[src/rtl/transition_vector_assembler_if.sv]
// Handshake bundle between the serial word source, the assembler and the vector consumer.
// master is the assembler's view; slave is the view of the surrounding environment.
interface transition_vector_assembler_if #(
    parameter int W = 32
);
    logic [W-1:0] s_data;
    logic         s_valid;
    logic         s_last;
    logic         s_ready;
    logic [W-1:0] out0;
    logic [W-1:0] out1;
    logic [W-1:0] out2;
    logic [W-1:0] out3;
    logic [W-1:0] out4;
    logic [W-1:0] out5;
    logic         m_valid;
    logic         m_ready;
    logic         frame_err;
    logic [7:0]   err_count;

    modport master (
        input  s_data, s_valid, s_last, m_ready,
        output s_ready, out0, out1, out2, out3, out4, out5, m_valid, frame_err, err_count
    );

    modport slave (
        output s_data, s_valid, s_last, m_ready,
        input  s_ready, out0, out1, out2, out3, out4, out5, m_valid, frame_err, err_count
    );
endinterface

[src/rtl/transition_vector_assembler.sv]
// Groups a serial stream of six Q17.14 words into one parallel transition vector, using a
// collect slot (A) and a present slot (B); malformed frames are dropped and counted.
module transition_vector_assembler #(
    parameter int W      = 32,
    parameter int NWORDS = 6
) (
    input  logic                         clk,
    input  logic                         rst,
    transition_vector_assembler_if.master bus
);
    localparam int                 IDX_W    = $clog2(NWORDS);
    localparam logic [IDX_W-1:0]   LAST_IDX = IDX_W'(NWORDS - 1);

    typedef enum logic [1:0] {
        ST_IDLE,
        ST_COLLECT,
        ST_DRAIN
    } state_t;

    state_t           state_q, state_d;
    logic [IDX_W-1:0] idx_q, idx_d;
    logic [W-1:0]     a_q [NWORDS];
    logic [W-1:0]     a_d [NWORDS];
    logic [W-1:0]     b_q [NWORDS];
    logic [W-1:0]     b_d [NWORDS];
    logic             a_full_q, a_full_d;
    logic             b_valid_q, b_valid_d;
    logic             frame_err_q, frame_err_d;
    logic [7:0]       err_cnt_q, err_cnt_d;
    logic             rst_q;

    logic             out_xfer;
    logic             in_xfer;
    logic             b_free;
    logic             s_ready_int;
    logic             err_evt;

    // B counts as free when it is empty or being popped this very cycle, so A can advance with no bubble.
    assign out_xfer    = b_valid_q && bus.m_ready;
    assign b_free      = !b_valid_q || out_xfer;
    assign s_ready_int = !rst_q && !(a_full_q && !b_free);
    assign in_xfer     = bus.s_valid && s_ready_int;

    always_comb begin
        state_d     = state_q;
        idx_d       = idx_q;
        a_full_d    = a_full_q;
        b_valid_d   = b_valid_q;
        frame_err_d = 1'b0;
        err_cnt_d   = err_cnt_q;
        err_evt     = 1'b0;
        for (int k = 0; k < NWORDS; k++) begin
            a_d[k] = a_q[k];
            b_d[k] = b_q[k];
        end

        if (out_xfer) begin
            b_valid_d = 1'b0;
        end

        // A completed earlier but had to wait for B.
        if (a_full_q && b_free) begin
            for (int k = 0; k < NWORDS; k++) begin
                b_d[k] = a_q[k];
            end
            b_valid_d = 1'b1;
            a_full_d  = 1'b0;
        end

        if (in_xfer) begin
            case (state_q)
                ST_DRAIN: begin
                    if (bus.s_last) begin
                        state_d = ST_IDLE;
                    end
                end
                default: begin
                    a_d[idx_q] = bus.s_data;
                    if (idx_q == LAST_IDX) begin
                        idx_d = '0;
                        if (bus.s_last) begin
                            state_d = ST_IDLE;
                            // Bypass straight into B so m_valid rises the cycle after the last word.
                            if (b_free) begin
                                for (int k = 0; k < NWORDS; k++) begin
                                    b_d[k] = a_d[k];
                                end
                                b_valid_d = 1'b1;
                            end else begin
                                a_full_d = 1'b1;
                            end
                        end else begin
                            err_evt = 1'b1;
                            state_d = ST_DRAIN;
                        end
                    end else if (bus.s_last) begin
                        err_evt = 1'b1;
                        idx_d   = '0;
                        state_d = ST_IDLE;
                    end else begin
                        idx_d   = idx_q + 1'b1;
                        state_d = ST_COLLECT;
                    end
                end
            endcase
        end

        if (err_evt) begin
            frame_err_d = 1'b1;
            if (err_cnt_q != 8'hFF) begin
                err_cnt_d = err_cnt_q + 8'd1;
            end
        end
    end

    always_ff @(posedge clk) begin
        if (rst) begin
            rst_q       <= 1'b1;
            state_q     <= ST_IDLE;
            idx_q       <= '0;
            a_full_q    <= 1'b0;
            b_valid_q   <= 1'b0;
            frame_err_q <= 1'b0;
            err_cnt_q   <= '0;
        end else begin
            rst_q       <= 1'b0;
            state_q     <= state_d;
            idx_q       <= idx_d;
            a_full_q    <= a_full_d;
            b_valid_q   <= b_valid_d;
            frame_err_q <= frame_err_d;
            err_cnt_q   <= err_cnt_d;
        end
    end

    for (genvar gi = 0; gi < NWORDS; gi++) begin : g_slot
        always_ff @(posedge clk) begin
            if (rst) begin
                a_q[gi] <= '0;
                b_q[gi] <= '0;
            end else begin
                a_q[gi] <= a_d[gi];
                b_q[gi] <= b_d[gi];
            end
        end
    end

    assign bus.s_ready   = s_ready_int;
    assign bus.m_valid   = b_valid_q;
    assign bus.frame_err = frame_err_q;
    assign bus.err_count = err_cnt_q;
    assign bus.out0      = b_q[0];
    assign bus.out1      = b_q[1];
    assign bus.out2      = b_q[2];
    assign bus.out3      = b_q[3];
    assign bus.out4      = b_q[4];
    assign bus.out5      = b_q[5];
endmodule

[src/flat_wrapper.sv]
// flat-port wrapper written by rule: the top's interface ports become plain ports
module transition_vector_assembler_flat 
#(
    parameter int W      = 32,
    parameter int NWORDS = 6
)
  (clk, rst, bus_s_data, bus_s_valid, bus_s_last, bus_m_ready, bus_s_ready, bus_out0, bus_out1, bus_out2, bus_out3, bus_out4, bus_out5, bus_m_valid, bus_frame_err, bus_err_count);
  transition_vector_assembler_if #(.W(W)) bus_i ();
  input  logic clk;
  input  logic rst;
  input wire logic [$bits(bus_i.s_data)-1:0] bus_s_data;
  input wire logic [$bits(bus_i.s_valid)-1:0] bus_s_valid;
  input wire logic [$bits(bus_i.s_last)-1:0] bus_s_last;
  input wire logic [$bits(bus_i.m_ready)-1:0] bus_m_ready;
  output wire logic [$bits(bus_i.s_ready)-1:0] bus_s_ready;
  output wire logic [$bits(bus_i.out0)-1:0] bus_out0;
  output wire logic [$bits(bus_i.out1)-1:0] bus_out1;
  output wire logic [$bits(bus_i.out2)-1:0] bus_out2;
  output wire logic [$bits(bus_i.out3)-1:0] bus_out3;
  output wire logic [$bits(bus_i.out4)-1:0] bus_out4;
  output wire logic [$bits(bus_i.out5)-1:0] bus_out5;
  output wire logic [$bits(bus_i.m_valid)-1:0] bus_m_valid;
  output wire logic [$bits(bus_i.frame_err)-1:0] bus_frame_err;
  output wire logic [$bits(bus_i.err_count)-1:0] bus_err_count;
  assign bus_i.s_data = bus_s_data;
  assign bus_i.s_valid = bus_s_valid;
  assign bus_i.s_last = bus_s_last;
  assign bus_i.m_ready = bus_m_ready;
  assign bus_s_ready = bus_i.s_ready;
  assign bus_out0 = bus_i.out0;
  assign bus_out1 = bus_i.out1;
  assign bus_out2 = bus_i.out2;
  assign bus_out3 = bus_i.out3;
  assign bus_out4 = bus_i.out4;
  assign bus_out5 = bus_i.out5;
  assign bus_m_valid = bus_i.m_valid;
  assign bus_frame_err = bus_i.frame_err;
  assign bus_err_count = bus_i.err_count;
  transition_vector_assembler #(.W(W), .NWORDS(NWORDS)) u_core (.clk(clk), .rst(rst), .bus(bus_i));
endmodule
[config.mk]
export PLATFORM = ihp-sg13g2
export DESIGN_NAME = transition_vector_assembler_flat
export DESIGN_NICKNAME = d
export VERILOG_FILES = /design/src/rtl/transition_vector_assembler_if.sv /design/src/rtl/transition_vector_assembler.sv /design/src/flat_wrapper.sv
export SDC_FILE = /design/constraint.sdc
export NUM_CORES = 1
export LEC_CHECK = 0
export ABC_AREA = 1
export BUFFER_PORTS_ARGS = -buffer_cell sg13g2_buf_2
export CAP_MARGIN = 40
export CORE_MARGIN = 24
export CORE_UTILIZATION = 40
export CTS_BUF_LIST = sg13g2_buf_4 sg13g2_buf_8
export DETAILED_ROUTE_END_ITERATION = 12
export GPL_TIMING_DRIVEN = 0
export PLACE_DENSITY = 0.58
export SKIP_LAST_GASP = 1
export SYNTH_ARGS = -nofsm -noshare
export SYNTH_HDL_FRONTEND = slang
export SYNTH_SLANG_ARGS = --single-unit
[constraint.sdc]
create_clock -name clk -period 1.4 [get_ports clk]
set_input_delay 0 -clock clk [delete_from_list [all_inputs] [get_ports clk]]
set_output_delay 0 -clock clk [all_outputs]
set_load 0.03 [all_outputs]
**After elaboration in Yosys (flattened, before gate mapping)**

Memory sizes are Yosys's and may differ from the RTL's.
Index checks and enable logic that the tools add are counted.

- $lt $le $gt $ge: 2
- Shift operators: 0
- Muxes and demuxes: 52
- Multipliers: 0
- Div/mod/pow operators: 0
- $add $sub $neg: 2
- Reductions and logical operators: 14
- Bitwise operators: 14
- Eq/ne operators: 4

Operator list:

| kind | count |
|---|---|
| $mux 192 | 8 |
| $mux 32 | 13 |
| $bwmux 192 | 1 |
| $demux 32 s3 | 1 |
| $mux 1 | 23 |
| $or 1x1->1 | 12 |
| $add 8x1->8 const B | 1 |
| $mux 2 | 4 |
| $ne 8x8->1 const B | 1 |
| $logic_and 1x1->1 | 6 |
| $mux 3 | 2 |
| $reduce_and 2->1 | 3 |
| $ge 4x4->1 const B | 1 |
| $logic_not 1->1 | 4 |
| $lt 4x1->1 const B | 1 |
| $not 3->4 | 1 |
| $add 3x1->3 const B | 1 |
| $eq 3x3->1 const B | 1 |
| $eq 2x2->1 const B | 1 |
| $ne 2x2->1 const B | 1 |
| $logic_or 1x1->1 | 1 |
| $not 1->1 | 1 |

- Output and inout bits: 203
- Memories: 2
- ROM bits: 0
- Bits in registers: 17
- RAM bits: 384
- Input port bits: 37
- Bits in latches: 0
- Word-level logic and storage cells: 97

Memory list:

| name | words | bits a word | rd ports | clocked after memory_dff | wr ports | RTL line | RTL |
|---|---|---|---|---|---|---|---|
| u_core.a_q | 6 | 32 | 6 | 0 | 6 | transition_vector_assembler.sv:22 | `logic [W-1:0] a_q [NWORDS];` |
| u_core.b_q | 6 | 32 | 6 | 0 | 6 | transition_vector_assembler.sv:24 | `logic [W-1:0] b_q [NWORDS];` |

**Longest topological paths before layout**

Gate-level depths: netlist of run 1.

- Depth in word-level cells: 12
- Depth in mapped cells: 17
- Gate-level depth less buffers: 11

**Least setup slack after synthesis of run 1**

Ideal clock, no wire load.

- Path kind: register to register
- Start point: reg u_core.idx_q[0]
- End point: mem u_core.b_q[1][11], in the netlist u_core.b_q[0][43]
- Arrival: 1.144 ns
- Data required time: 1.282 ns
- Setup slack: 0.137 ns
- Buffers on the path: 6
- Clock period less this slack: 1.263 ns
- Setup time: 0.118 ns
- Stages on the path, launching flop included: 18
- Cell sequence: dfrbpq_1 buf_8 inv_4 nor2_2 nand2_2 buf_8 inv_8 buf_16 nand2_2 inv_4 nand2_2 buf_8 buf_16 buf_16 nand3_1 nand2_2 nor2_2 nor2b_2

RTL lines:

| element | RTL line | RTL |
|---|---|---|
| start, declared | transition_vector_assembler.sv:21 | `logic [IDX_W-1:0] idx_q, idx_d;` |
| start signal, assigned | transition_vector_assembler.sv:128 | `idx_q <= idx_d;` |
| end, declared | transition_vector_assembler.sv:24 |  |

==> run_results.csv, run 1 <==
group,metric,value,unit
power_and_ir_drop,switching_share,18.60,%
sta,setup_violations,100,
finish,area_growth_syn_to_layout,33.18,%
power_and_ir_drop,internal_power,20.15,mW
finish,drive_above_1_share,28.84,%
worst_setup_path,cp-start-kind,"flip-flop",
grt,top_usage_layer,"Metal2",
sta,drv_slew,0,
sta,setup_ws,-0.07414,ns
sta,hold_viol_final,0,
logic_synthesis,synth_ff_type,"dfrbpq_1",
flow_run,drv_cap,0,
sta,fin_crit_sh,105.3,%
logic_synthesis,synth_seq_area_share,44.96,%
floorplanning,dieArea,143300,um2
grt,grt_pass1_wl,181200,um
floorplanning,rows,86,
floorplanning,start_util,40.70,%
clock_tree,cts_tree,"built",
drt,detail_route.wl_per_cell,30.90,um
grt,track_usage,11.31,%
grt,grt_use_metal4,0.4141,%
drt,first_iter_violations,1501,
finish,n_antenna_cell,0,
grt,grt_util_metal3,19.38,%
grt,metal2_usage,25.87,%
worst_setup_path,arrival,1.70,ns
worst_hold_path,hold_class,"in2reg",
clock_tree,clk_pin_slew,0.03,ns
sta,fin_hold_ws,0.06588,ns
sta,rsz0062_at_grt,"true",
power_and_ir_drop,p_per_area,425.6,nW/um2
logic_synthesis,synth_top_area_cell,"dfrbpq_1",
placement,placed_cell_area,50560,um2
placement,dp_cells,3942,
drt,vias,23400,
logic_synthesis,yosysMostFrequentCell,"inv_1",
sta,fin_skew,0.01439,ns
logic_synthesis,yosys_warnings,1,
worst_hold_path,worstHoldStart,"bus_m_ready",
clock_tree,cts_buffers,60,
power_and_ir_drop,p_leak,3455,nW
drt,drc,0,
placement,place.gp.congestion,0.5122,
logic_synthesis,yosysUniqueCellTypes,28,
sta,drv_fanout,0,
grt,grt_antenna_before_repair,1,
floorplanning,num_io_pins,240,
outcome,violations,"negative setup slack",
sta,tightest_slew,0.5525,ns
drt,routed_wl,128500,um
power_and_ir_drop,p_seq_share,64.7,%
grt,grt_max_degree,9,
worst_setup_path,crit_required,1.62,ns
finish,final_area,58190,um2
placement,dp_hpwl,95830,um
sta,slew_headroom,77.97,%
finish,finalNetCount,4188,
floorplanning,tap_cells,0,
outcome,status,"finished, violations left",
floorplanning,die_h,378.5,um
grt,overflow,0,
sta,setup_tns,-2.898,ns
sta,max_freq,678.4,MHz
grt,grt_pass1_vias,22880,
worst_setup_path,end_kind,"flip-flop",
worst_setup_path,critPathLaunch,"u_core.idx_q[0]",
logic_synthesis,ys_seq_elements,401,
placement,port_buffers,238,
clock_tree,cts.sinks,401,
floorplanning,die_x,378.5,um
power_and_ir_drop,combPwrFrac,8.6,%
logic_synthesis,synthTopCellsByCount,"inv_1 (419), dfrbpq_1 (401), nand3_1 (386), o21ai_1 (367), nand2_1 (225)",
logic_synthesis,netlist_area,43690,um2
clock_tree,htreeDepth,3,
drt,avgViaCountPerCell,5.628,
worst_setup_path,critical_path_class,"reg2reg",
worst_setup_path,critPathMaxFanout,8,
worst_setup_path,timing.rr.start,"u_core.idx_q[0]",
drt,ant_nets,0,
power_and_ir_drop,vdd_drop_max,27.29,mV
logic_synthesis,yosys-top-cells-area,"dfrbpq_1 (45%), nand3_1 (8.0%), o21ai_1 (7.6%)",
placement,dp_slack,-0.6478,ns
sta,final.min_clock_period,1.474,ns
power_and_ir_drop,clkPwrFrac,26.7,%
finish,stdcell_count,4158,
logic_synthesis,syn-instance-count,3058,
power_and_ir_drop,switchingPower,4.607,mW
logic_synthesis,syn_area_per_cell,14.29,um2
drt,dr.pass1.iters,6,
floorplanning,core,107400,um2
clock_tree,clockRootBuffer,"buf_8",
logic_synthesis,synth_top_area_share,44.96,%
clock_tree,clk_path_buf_depth,3,
clock_tree,clk_latency,0.35,ns
-- critical path, stage by stage (launching register included) --
cell      delay (ns)
dfrbpq_2        0.20
inv_4           0.03
nor2_2          0.06
nand2_2         0.06
buf_8           0.09
inv_8           0.03
nand2_2         0.06
inv_4           0.04
nand2_2         0.06
buf_8           0.10
buf_16          0.07
buf_16          0.07
buf_16          0.09
buf_16          0.08
buf_16          0.07
nand3_1         0.06
nand2_2         0.08
nor2_2          0.06
nor2b_1         0.04
-- per-stage QoR --
step	total power, mW	util (%)
after CTS	24.55	51.43
after global routing	25.42	54.20
after detailed placement	17.90	47.09
final	24.76	54.20
after global placement	17.78	45.41
after floorplan	17.26	-
-- power by group through the flow --
stage	clock network [mW]	logic (mW)	registers [mW]
after floorplan	0	1.12	16.1
after global placement	0	1.61	16.2
after detailed placement	0	1.73	16.2
after CTS	6.65	1.89	16.0
after global routing	7.09	2.30	16.0
final	6.61	2.13	16.0
-- cells in the final DEF (no fill, tap or decap), drive strengths merged --
cell and instances:
dlygate4sd3 26, a22oi 1, a21o 1, nand2 391, inv 427, and2 2, nor2 211, nand3 386
a21oi 210, xnor2 1, nor2b 195, tiehi 401, dfrbpq 401, nand4 1, xor2 2, nor3 196
nand2b 2, buf 937, o21ai 367
-- what timing repair did --
item,CTS,global route
pin swaps,36,113
endpoints found under the setup margin,381,364
cloned,0,0
endpoints found under the hold margin,41,0
gates resized for setup,387,306
hold buffers,26,0
setup buffers,68,69
-- per-layer routing --
| metal | routed length [um] | vias to the layer above |
|---|---|---|
| Metal5 | 746 | - |
| Metal4 | 5932 | 33 |
| Metal3 | 59990 | 806 |
| Metal2 | 61800 | 10590 |
| Metal1 | - | 11970 |
-- kinds of logic (layout without fill, tap and decap cells) --
| group | Yosys count | after routing | share of synthesized area (%) |
|---|---|---|---|
| and+or+nand+nor | 1384 | 1384 | 29.12 |
| AOI/OAI and AO/OA | 579 | 579 | 12.03 |
| other | 1 | 401 | 0.01661 |
| buffers and inverters | 690 | 1390 | 13.77 |
| xor gates and xnor gates | 3 | 3 | 0.09966 |
| DFF | 401 | 401 | 44.96 |
-- sequential cells by signal (all words and copies together) (netlist names) --
signal                flops
u_core.idx_q              3
u_core.rst_q              1
u_core.state_q            2
u_core.bus.m_valid        1
u_core.a_full_q           1
u_core.a_q              192
u_core.b_q              192
u_core.bus.err_count      8
u_core.bus.frame_err      1
-- worst paths after layout --
path	endpoint	slack, ns	depth (start not counted)
hold reg to reg	u_core.a_q[2][45]	0.29	2
setup / recovery	u_core.b_q[0][21]	-0.07	18
hold / removal	u_core.a_full_q	0.07	6
setup reg to reg	u_core.b_q[0][21]	-0.07	18
-- area by class of cell --
type / count / area [um2]
inverter: 423 / 2335
buffer: 258 / 4269
tie: 401 / 2910
sequential: 401 / 19650
clock buffer: 65 / 1533
multi-input combinational: 1966 / 18780
timing repair buffer: 640 / 8686
fill: 6213 / 49160
clock inverter: 4 / 27.22
Note: power is estimated with default switching activity, not from simulation.
==> inputs of run 2 (changes only) <==
RECOVER_POWER = 50   (was unset)
SLEW_MARGIN = 10   (was unset)
==> run 2 against run 1 <==
- the run still ends with negative setup slack unresolved
- critical endpoint unchanged
- core utilization is 0.34 points lower
- final area decreased by 0.63%
- first-iteration DRC count is 3.6% higher
==> run_results.csv, run 2 (same netlist as run 1, synthesis figures left out) <==
group,metric,value,unit
drt,ant_nets,0,
sta,hold_viol_final,0,
drt,dr.pass1.iters,5,
finish,drive_above_1_share,23.95,%
worst_setup_path,r2r_end,"u_core.b_q[0][21]",
floorplanning,core,107400,um2
power_and_ir_drop,p_leak,3452,nW
floorplanning,tap_cells,0,
drt,drt-metal2-wl,61120,um
worst_hold_path,hold_class,"in2reg",
placement,dp_hpwl,95830,um
worst_hold_path,worstHoldStart,"bus_m_ready",
finish,n_antenna_cell,0,
floorplanning,rows,86,
floorplanning,die_h,378.5,um
clock_tree,clk_pin_slew,0.03,ns
outcome,violations,"negative setup slack",
power_and_ir_drop,vdd_drop_max,27.73,mV
power_and_ir_drop,p_seq_share,64.7,%
worst_setup_path,crit_required,1.62,ns
clock_tree,cts_buffers,60,
finish,final_util,53.86,%
worst_setup_path,reg2reg_slack,-0.08,ns
power_and_ir_drop,combPwrFrac,8.6,%
finish,area_growth_syn_to_layout,32.34,%
sta,setup_tns,-2.771,ns
placement,dp_slack,-0.6478,ns
sta,tightest_slew,0.5622,ns
power_and_ir_drop,p_per_area,428.1,nW/um2
grt,grt_max_degree,9,
worst_hold_path,hold_path_end,"u_core.a_full_q",
grt,track_usage,11.31,%
sta,drv_fanout,0,
clock_tree,htreeDepth,3,
placement,place.gp.congestion,0.5122,
drt,vias,23370,
grt,grt_pass1_wl,181200,um
clock_tree,clk_latency,0.35,ns
power_and_ir_drop,switching_share,18.57,%
grt,grt_antenna_before_repair,1,
worst_setup_path,critical_path_class,"reg2reg",
sta,final.min_clock_period,1.480,ns
worst_setup_path,end_kind,"flip-flop",
finish,stdcell_count,4158,
drt,first_iter_violations,1555,
sta,fin_crit_sh,105.7,%
drt,detail_route.wl_per_cell,30.83,um
placement,port_buffers,238,
flow_run,drv_cap,0,
floorplanning,die_x,378.5,um
sta,rsz0062_at_grt,"true",
power_and_ir_drop,switchingPower,4.596,mW
drt,wl_metal4,6429,um
outcome,status,"finished, violations left",
clock_tree,cts.sinks,401,
finish,n_fill_cell,6294,
floorplanning,start_util,40.70,%
sta,slew_headroom,77.58,%
sta,setup_ws,-0.07993,ns
drt,routed_wl,128200,um
floorplanning,num_io_pins,240,
worst_hold_path,hold_depth,6,
sta,drv_slew,0,
power_and_ir_drop,internal_power,20.15,mW
clock_tree,cts_tree,"built",
clock_tree,clk_path_buf_depth,3,
drt,metal3_wirelength,59830,um
worst_setup_path,timing.rr.start,"u_core.idx_q[0]",
power_and_ir_drop,clkPwrFrac,26.7,%
clock_tree,clockRootBuffer,"buf_8",
finish,finalNetCount,4188,
drt,drc,0,
worst_setup_path,arrival,1.70,ns
drt,avgViaCountPerCell,5.621,
floorplanning,dieArea,143300,um2
worst_setup_path,critPathMaxFanout,8,
placement,dp_cells,3942,
worst_setup_path,rr_worst_depth,18,
sta,max_freq,675.7,MHz
sta,fin_skew,0.01433,ns
grt,overflow,0,
finish,layout_common_cells,"inv_1 (420), buf_1 (420), tiehi (401)",
grt,grt_pass1_vias,22880,
worst_setup_path,cp-start-kind,"flip-flop",
sta,setup_violations,95,
-- run 2: changes by cell type in the layout (fill, tap and decap cells not counted) --
cell,change
buf_1,+203
buf_2,-203
-- run 2: metrics by stage --
stage	area (um2)	hold WS, ns	total power, mW
after floorplan	46600	0.03223	17.26
after global placement	48750	0.1308	17.78
after detailed placement	50560	0.1291	17.90
after CTS	55210	0.002453	24.55
after global routing	57820	0.03873	25.42
final	57820	0.06371	24.75
-- run 2: critical path, stage by stage, from the launching register on --
cell and delay [ns]:
dfrbpq_2 0.20, inv_4 0.03, nor2_2 0.06, nand2_2 0.06
buf_8 0.09, inv_8 0.03, nand2_2 0.06, inv_4 0.03
nand2_2 0.06, buf_8 0.10, buf_16 0.07, buf_16 0.07
buf_16 0.09, buf_16 0.08, buf_16 0.07, nand3_1 0.05
nand2_2 0.09, nor2_2 0.06, nor2b_1 0.04
-- run 2: repair_timing --
action,4_1_cts,5_1_grt
setup buffers,68,69
pin swaps,36,113
hold buffers,26,0
endpoints found under the hold margin,41,0
resized for setup,387,306
endpoints found under the setup margin,381,364
-- run 2: worst max-delay path by stage --
stage / from / to / slack [ns]
global placement: rst / u_core.b_q[2][30] / -0.15
detailed placement: u_core.idx_q[0] / u_core.b_q[2][30] / -0.65
global route: u_core.idx_q[0] / u_core.b_q[2][11] / -0.17
finish: u_core.idx_q[0] / u_core.b_q[0][21] / -0.08
CTS: u_core.idx_q[0] / u_core.b_q[2][6] / -0.1
floorplan: u_core.idx_q[0] / u_core.b_q[0][43] / 0.14
-- run 2: final cells by class --
class	count	area, um2	share of cell area, %
clock inverter	4	27.22	0.04707
tie	401	2910	5.033
clock buffer	65	1533	2.652
inverter	423	2335	4.039
sequential	401	19650	33.99
multi-input combinational	1966	18780	32.47
buffer	258	4269	7.384
timing repair buffer	640	8317	14.38
-- run 2: routing by layer --
metal   track usage (%)  share of wire (%)  vias to the layer above
Metal2            25.87                 48                    10550
Metal1                -                  -                    11960
Metal5           0.1760               0.62                        -
Metal4           0.4141                5.0                       34
Metal3            19.38                 47                      825
-- run 2: power by group through the flow --
stage | registers (mW) | logic (mW) | clock network (mW)
global route | 16.0 | 2.30 | 7.09
global placement | 16.2 | 1.61 | 0
floorplan | 16.1 | 1.12 | 0
finish | 16.0 | 2.12 | 6.61
CTS | 16.0 | 1.89 | 6.65
detailed placement | 16.2 | 1.73 | 0
==> inputs of run 3 (changes only) <==
GPL_TIMING_DRIVEN = unset   (was 0)
TNS_END_PERCENT = 1   (was unset)
==> run 3 against run 2 <==
- the flow now finishes without violations
- first-iteration DRC count decreased by 38%
- clock power down 2%
- hold slack improved by 0.16 ns
- power fell by 2.2%
- combinational power down 20%
- non-clock buffer count is 138 lower
- cell count decreased by 3.3%
- routed wire length fell by 19%
- worst setup slack gained 0.099 ns
- die area stayed put
- global-route usage down 2.1 points
- critical path depth is 6 lower
- critical endpoint is now u_core.b_q[1][0]
- largest cell class unchanged
- largest power group unchanged
- highest routed layer is now Metal4
==> run_results.csv, run 3 (same netlist as run 1, synthesis figures left out) <==
group,metric,value,unit
grt,grt_pass1_vias,21600,
floorplanning,num_io_pins,240,
sta,fin_hold_ws,0.2211,ns
finish,area_growth_syn_to_layout,18.63,%
worst_setup_path,critPathLaunch,"u_core.state_q[0]",
sta,hold_viol_final,0,
sta,rsz0062_at_grt,"true",
worst_setup_path,crit_required,1.62,ns
sta,slew_headroom,80.26,%
placement,port_buffers,239,
sta,setup_violations,0,
clock_tree,htreeDepth,3,
finish,n_fill_cell,6738,
drt,routed_wl,103400,um
worst_setup_path,rr_worst_depth,12,
finish,register_area,19640,um2
worst_setup_path,cp-start-kind,"flip-flop",
worst_setup_path,critical_path_class,"reg2reg",
finish,mostFrequentLayoutCell,"buf_1",
clock_tree,cts.sinks,401,
clock_tree,cts_tree,"built",
drt,first_iter_violations,961,
worst_hold_path,hold_class,"in2reg",
floorplanning,rows,86,
worst_setup_path,end_kind,"flip-flop",
floorplanning,die_h,378.5,um
finish,layout_common_cells,"buf_1 (484), inv_1 (419), dfrbpq_1 (401), tiehi (401), nand3_1 (386)",
worst_setup_path,arrival,1.60,ns
floorplanning,tap_cells,0,
placement,dp_cells,3912,
power_and_ir_drop,p_leak,3668,nW
outcome,status,"complete, no violations",
drt,dr.pass1.iters,4,
power_and_ir_drop,p_per_area,467.2,nW/um2
grt,overflow,0,
placement,dp_slack,-0.2011,ns
finish,finalNetCount,4050,
worst_setup_path,critPathMaxFanout,8,
finish,n_antenna_cell,0,
sta,drv_slew,0,
flow_run,drv_cap,0,
grt,grt_antenna_before_repair,0,
floorplanning,start_util,40.70,%
grt,track_usage,9.180,%
worst_hold_path,hold_depth,7,
drt,vias,21250,
finish,drive_above_1_share,16.94,%
placement,place.gp.congestion,0.5143,
drt,drc,0,
sta,fin_crit_sh,98.62,%
drt,avgViaCountPerCell,5.288,
sta,setup_ws,0.01934,ns
drt,detail_route.wl_per_cell,25.73,um
floorplanning,die_x,378.5,um
clock_tree,clk_latency,0.34,ns
power_and_ir_drop,vdd_drop_max,12.44,mV
drt,ant_nets,0,
sta,final.min_clock_period,1.381,ns
sta,tightest_slew,0.4949,ns
clock_tree,clk_pin_slew,0.04,ns
finish,multi_input_area,18080,um2
clock_tree,clk_path_buf_depth,3,
grt,grt_max_degree,9,
sta,drv_fanout,0,
worst_setup_path,timing.rr.start,"u_core.state_q[0]",
placement,dp_hpwl,79720,um
sta,max_freq,724.3,MHz
finish,stdcell_count,4019,
floorplanning,core,107400,um2
worst_hold_path,worstHoldStart,"bus_m_ready",
sta,fin_skew,0.01609,ns
grt,grt_pass1_wl,152500,um
clock_tree,cts_buffers,60,
floorplanning,dieArea,143300,um2
clock_tree,clockRootBuffer,"buf_8",
-- run 3: changes by cell type in the layout (fill, tap and decap cells not counted), sizes merged --
cell,change
dlygate4sd3,-1
buf,-137
inv,-1
-- run 3: per-stage QoR --
step           total power, mW  cell area, um2  TNS (ns)  utilization, %
2_1_floorplan            17.26           46600         0               -
3_3_place_gp             17.77           49710    -3.409           46.31
3_5_place_dp             17.79           49750    -9.081           46.34
4_1_cts                  24.25           51780    -2.304           48.23
5_1_grt                  24.93           51830    -8.224           48.28
6_report                 24.22           51830         0           48.28
-- run 3: where the power goes --
part           internal [mW]  switching [mW]
Combinational          0.615            1.09
Sequential              15.9           0.162
Clock                   3.43            3.05
-- run 3: final timing paths --
check | to | slack [ns]
worst max-delay path | u_core.b_q[1][0] | 0.02
worst min-delay path | u_core.state_q[0] | 0.22
worst max register to register | u_core.b_q[1][0] | 0.02
worst min register to register | u_core.a_q[2][37] | 0.29
-- run 3: metal layers --
layer / wire length, um / track usage [%] / vias to the layer above
Metal1: - / - / 11660
Metal3: 49260 / 16.21 / 215
Metal2: 52790 / 20.90 / 9379
Metal5: 0 / 0 / -
Metal4: 1365 / 0 / 0
-- run 3: layout make-up --
cell class,instances,share of cell area (%)
sequential,401,37.90
multi-input combinational,1966,34.87
timing repair buffer,760,14.11
tie,401,5.615
inverter,423,4.505
clock buffer,65,2.958
clock inverter,3,0.04201
-- run 3: timing repair --
| action | CTS | global route |
|---|---|---|
| pin swaps | 2 | 10 |
| setup endpoints to repair | 244 | 304 |
| resized for setup | 14 | 85 |
| endpoints found under the hold margin | 44 | 0 |
| hold buffers | 25 | 0 |
| setup buffers | 4 | 10 |
-- run 3: critical path, cell delays in order, from the launching register on --
cell and delay, ns:
dfrbpq_1 0.19, inv_2 0.03, nand2_2 0.03, nand4_1 0.18, buf_2 0.15, nor3_2 0.11
buf_8 0.11, buf_8 0.10, buf_8 0.10, buf_2 0.09, nor3_1 0.05, nor2_2 0.06
nor2b_1 0.03
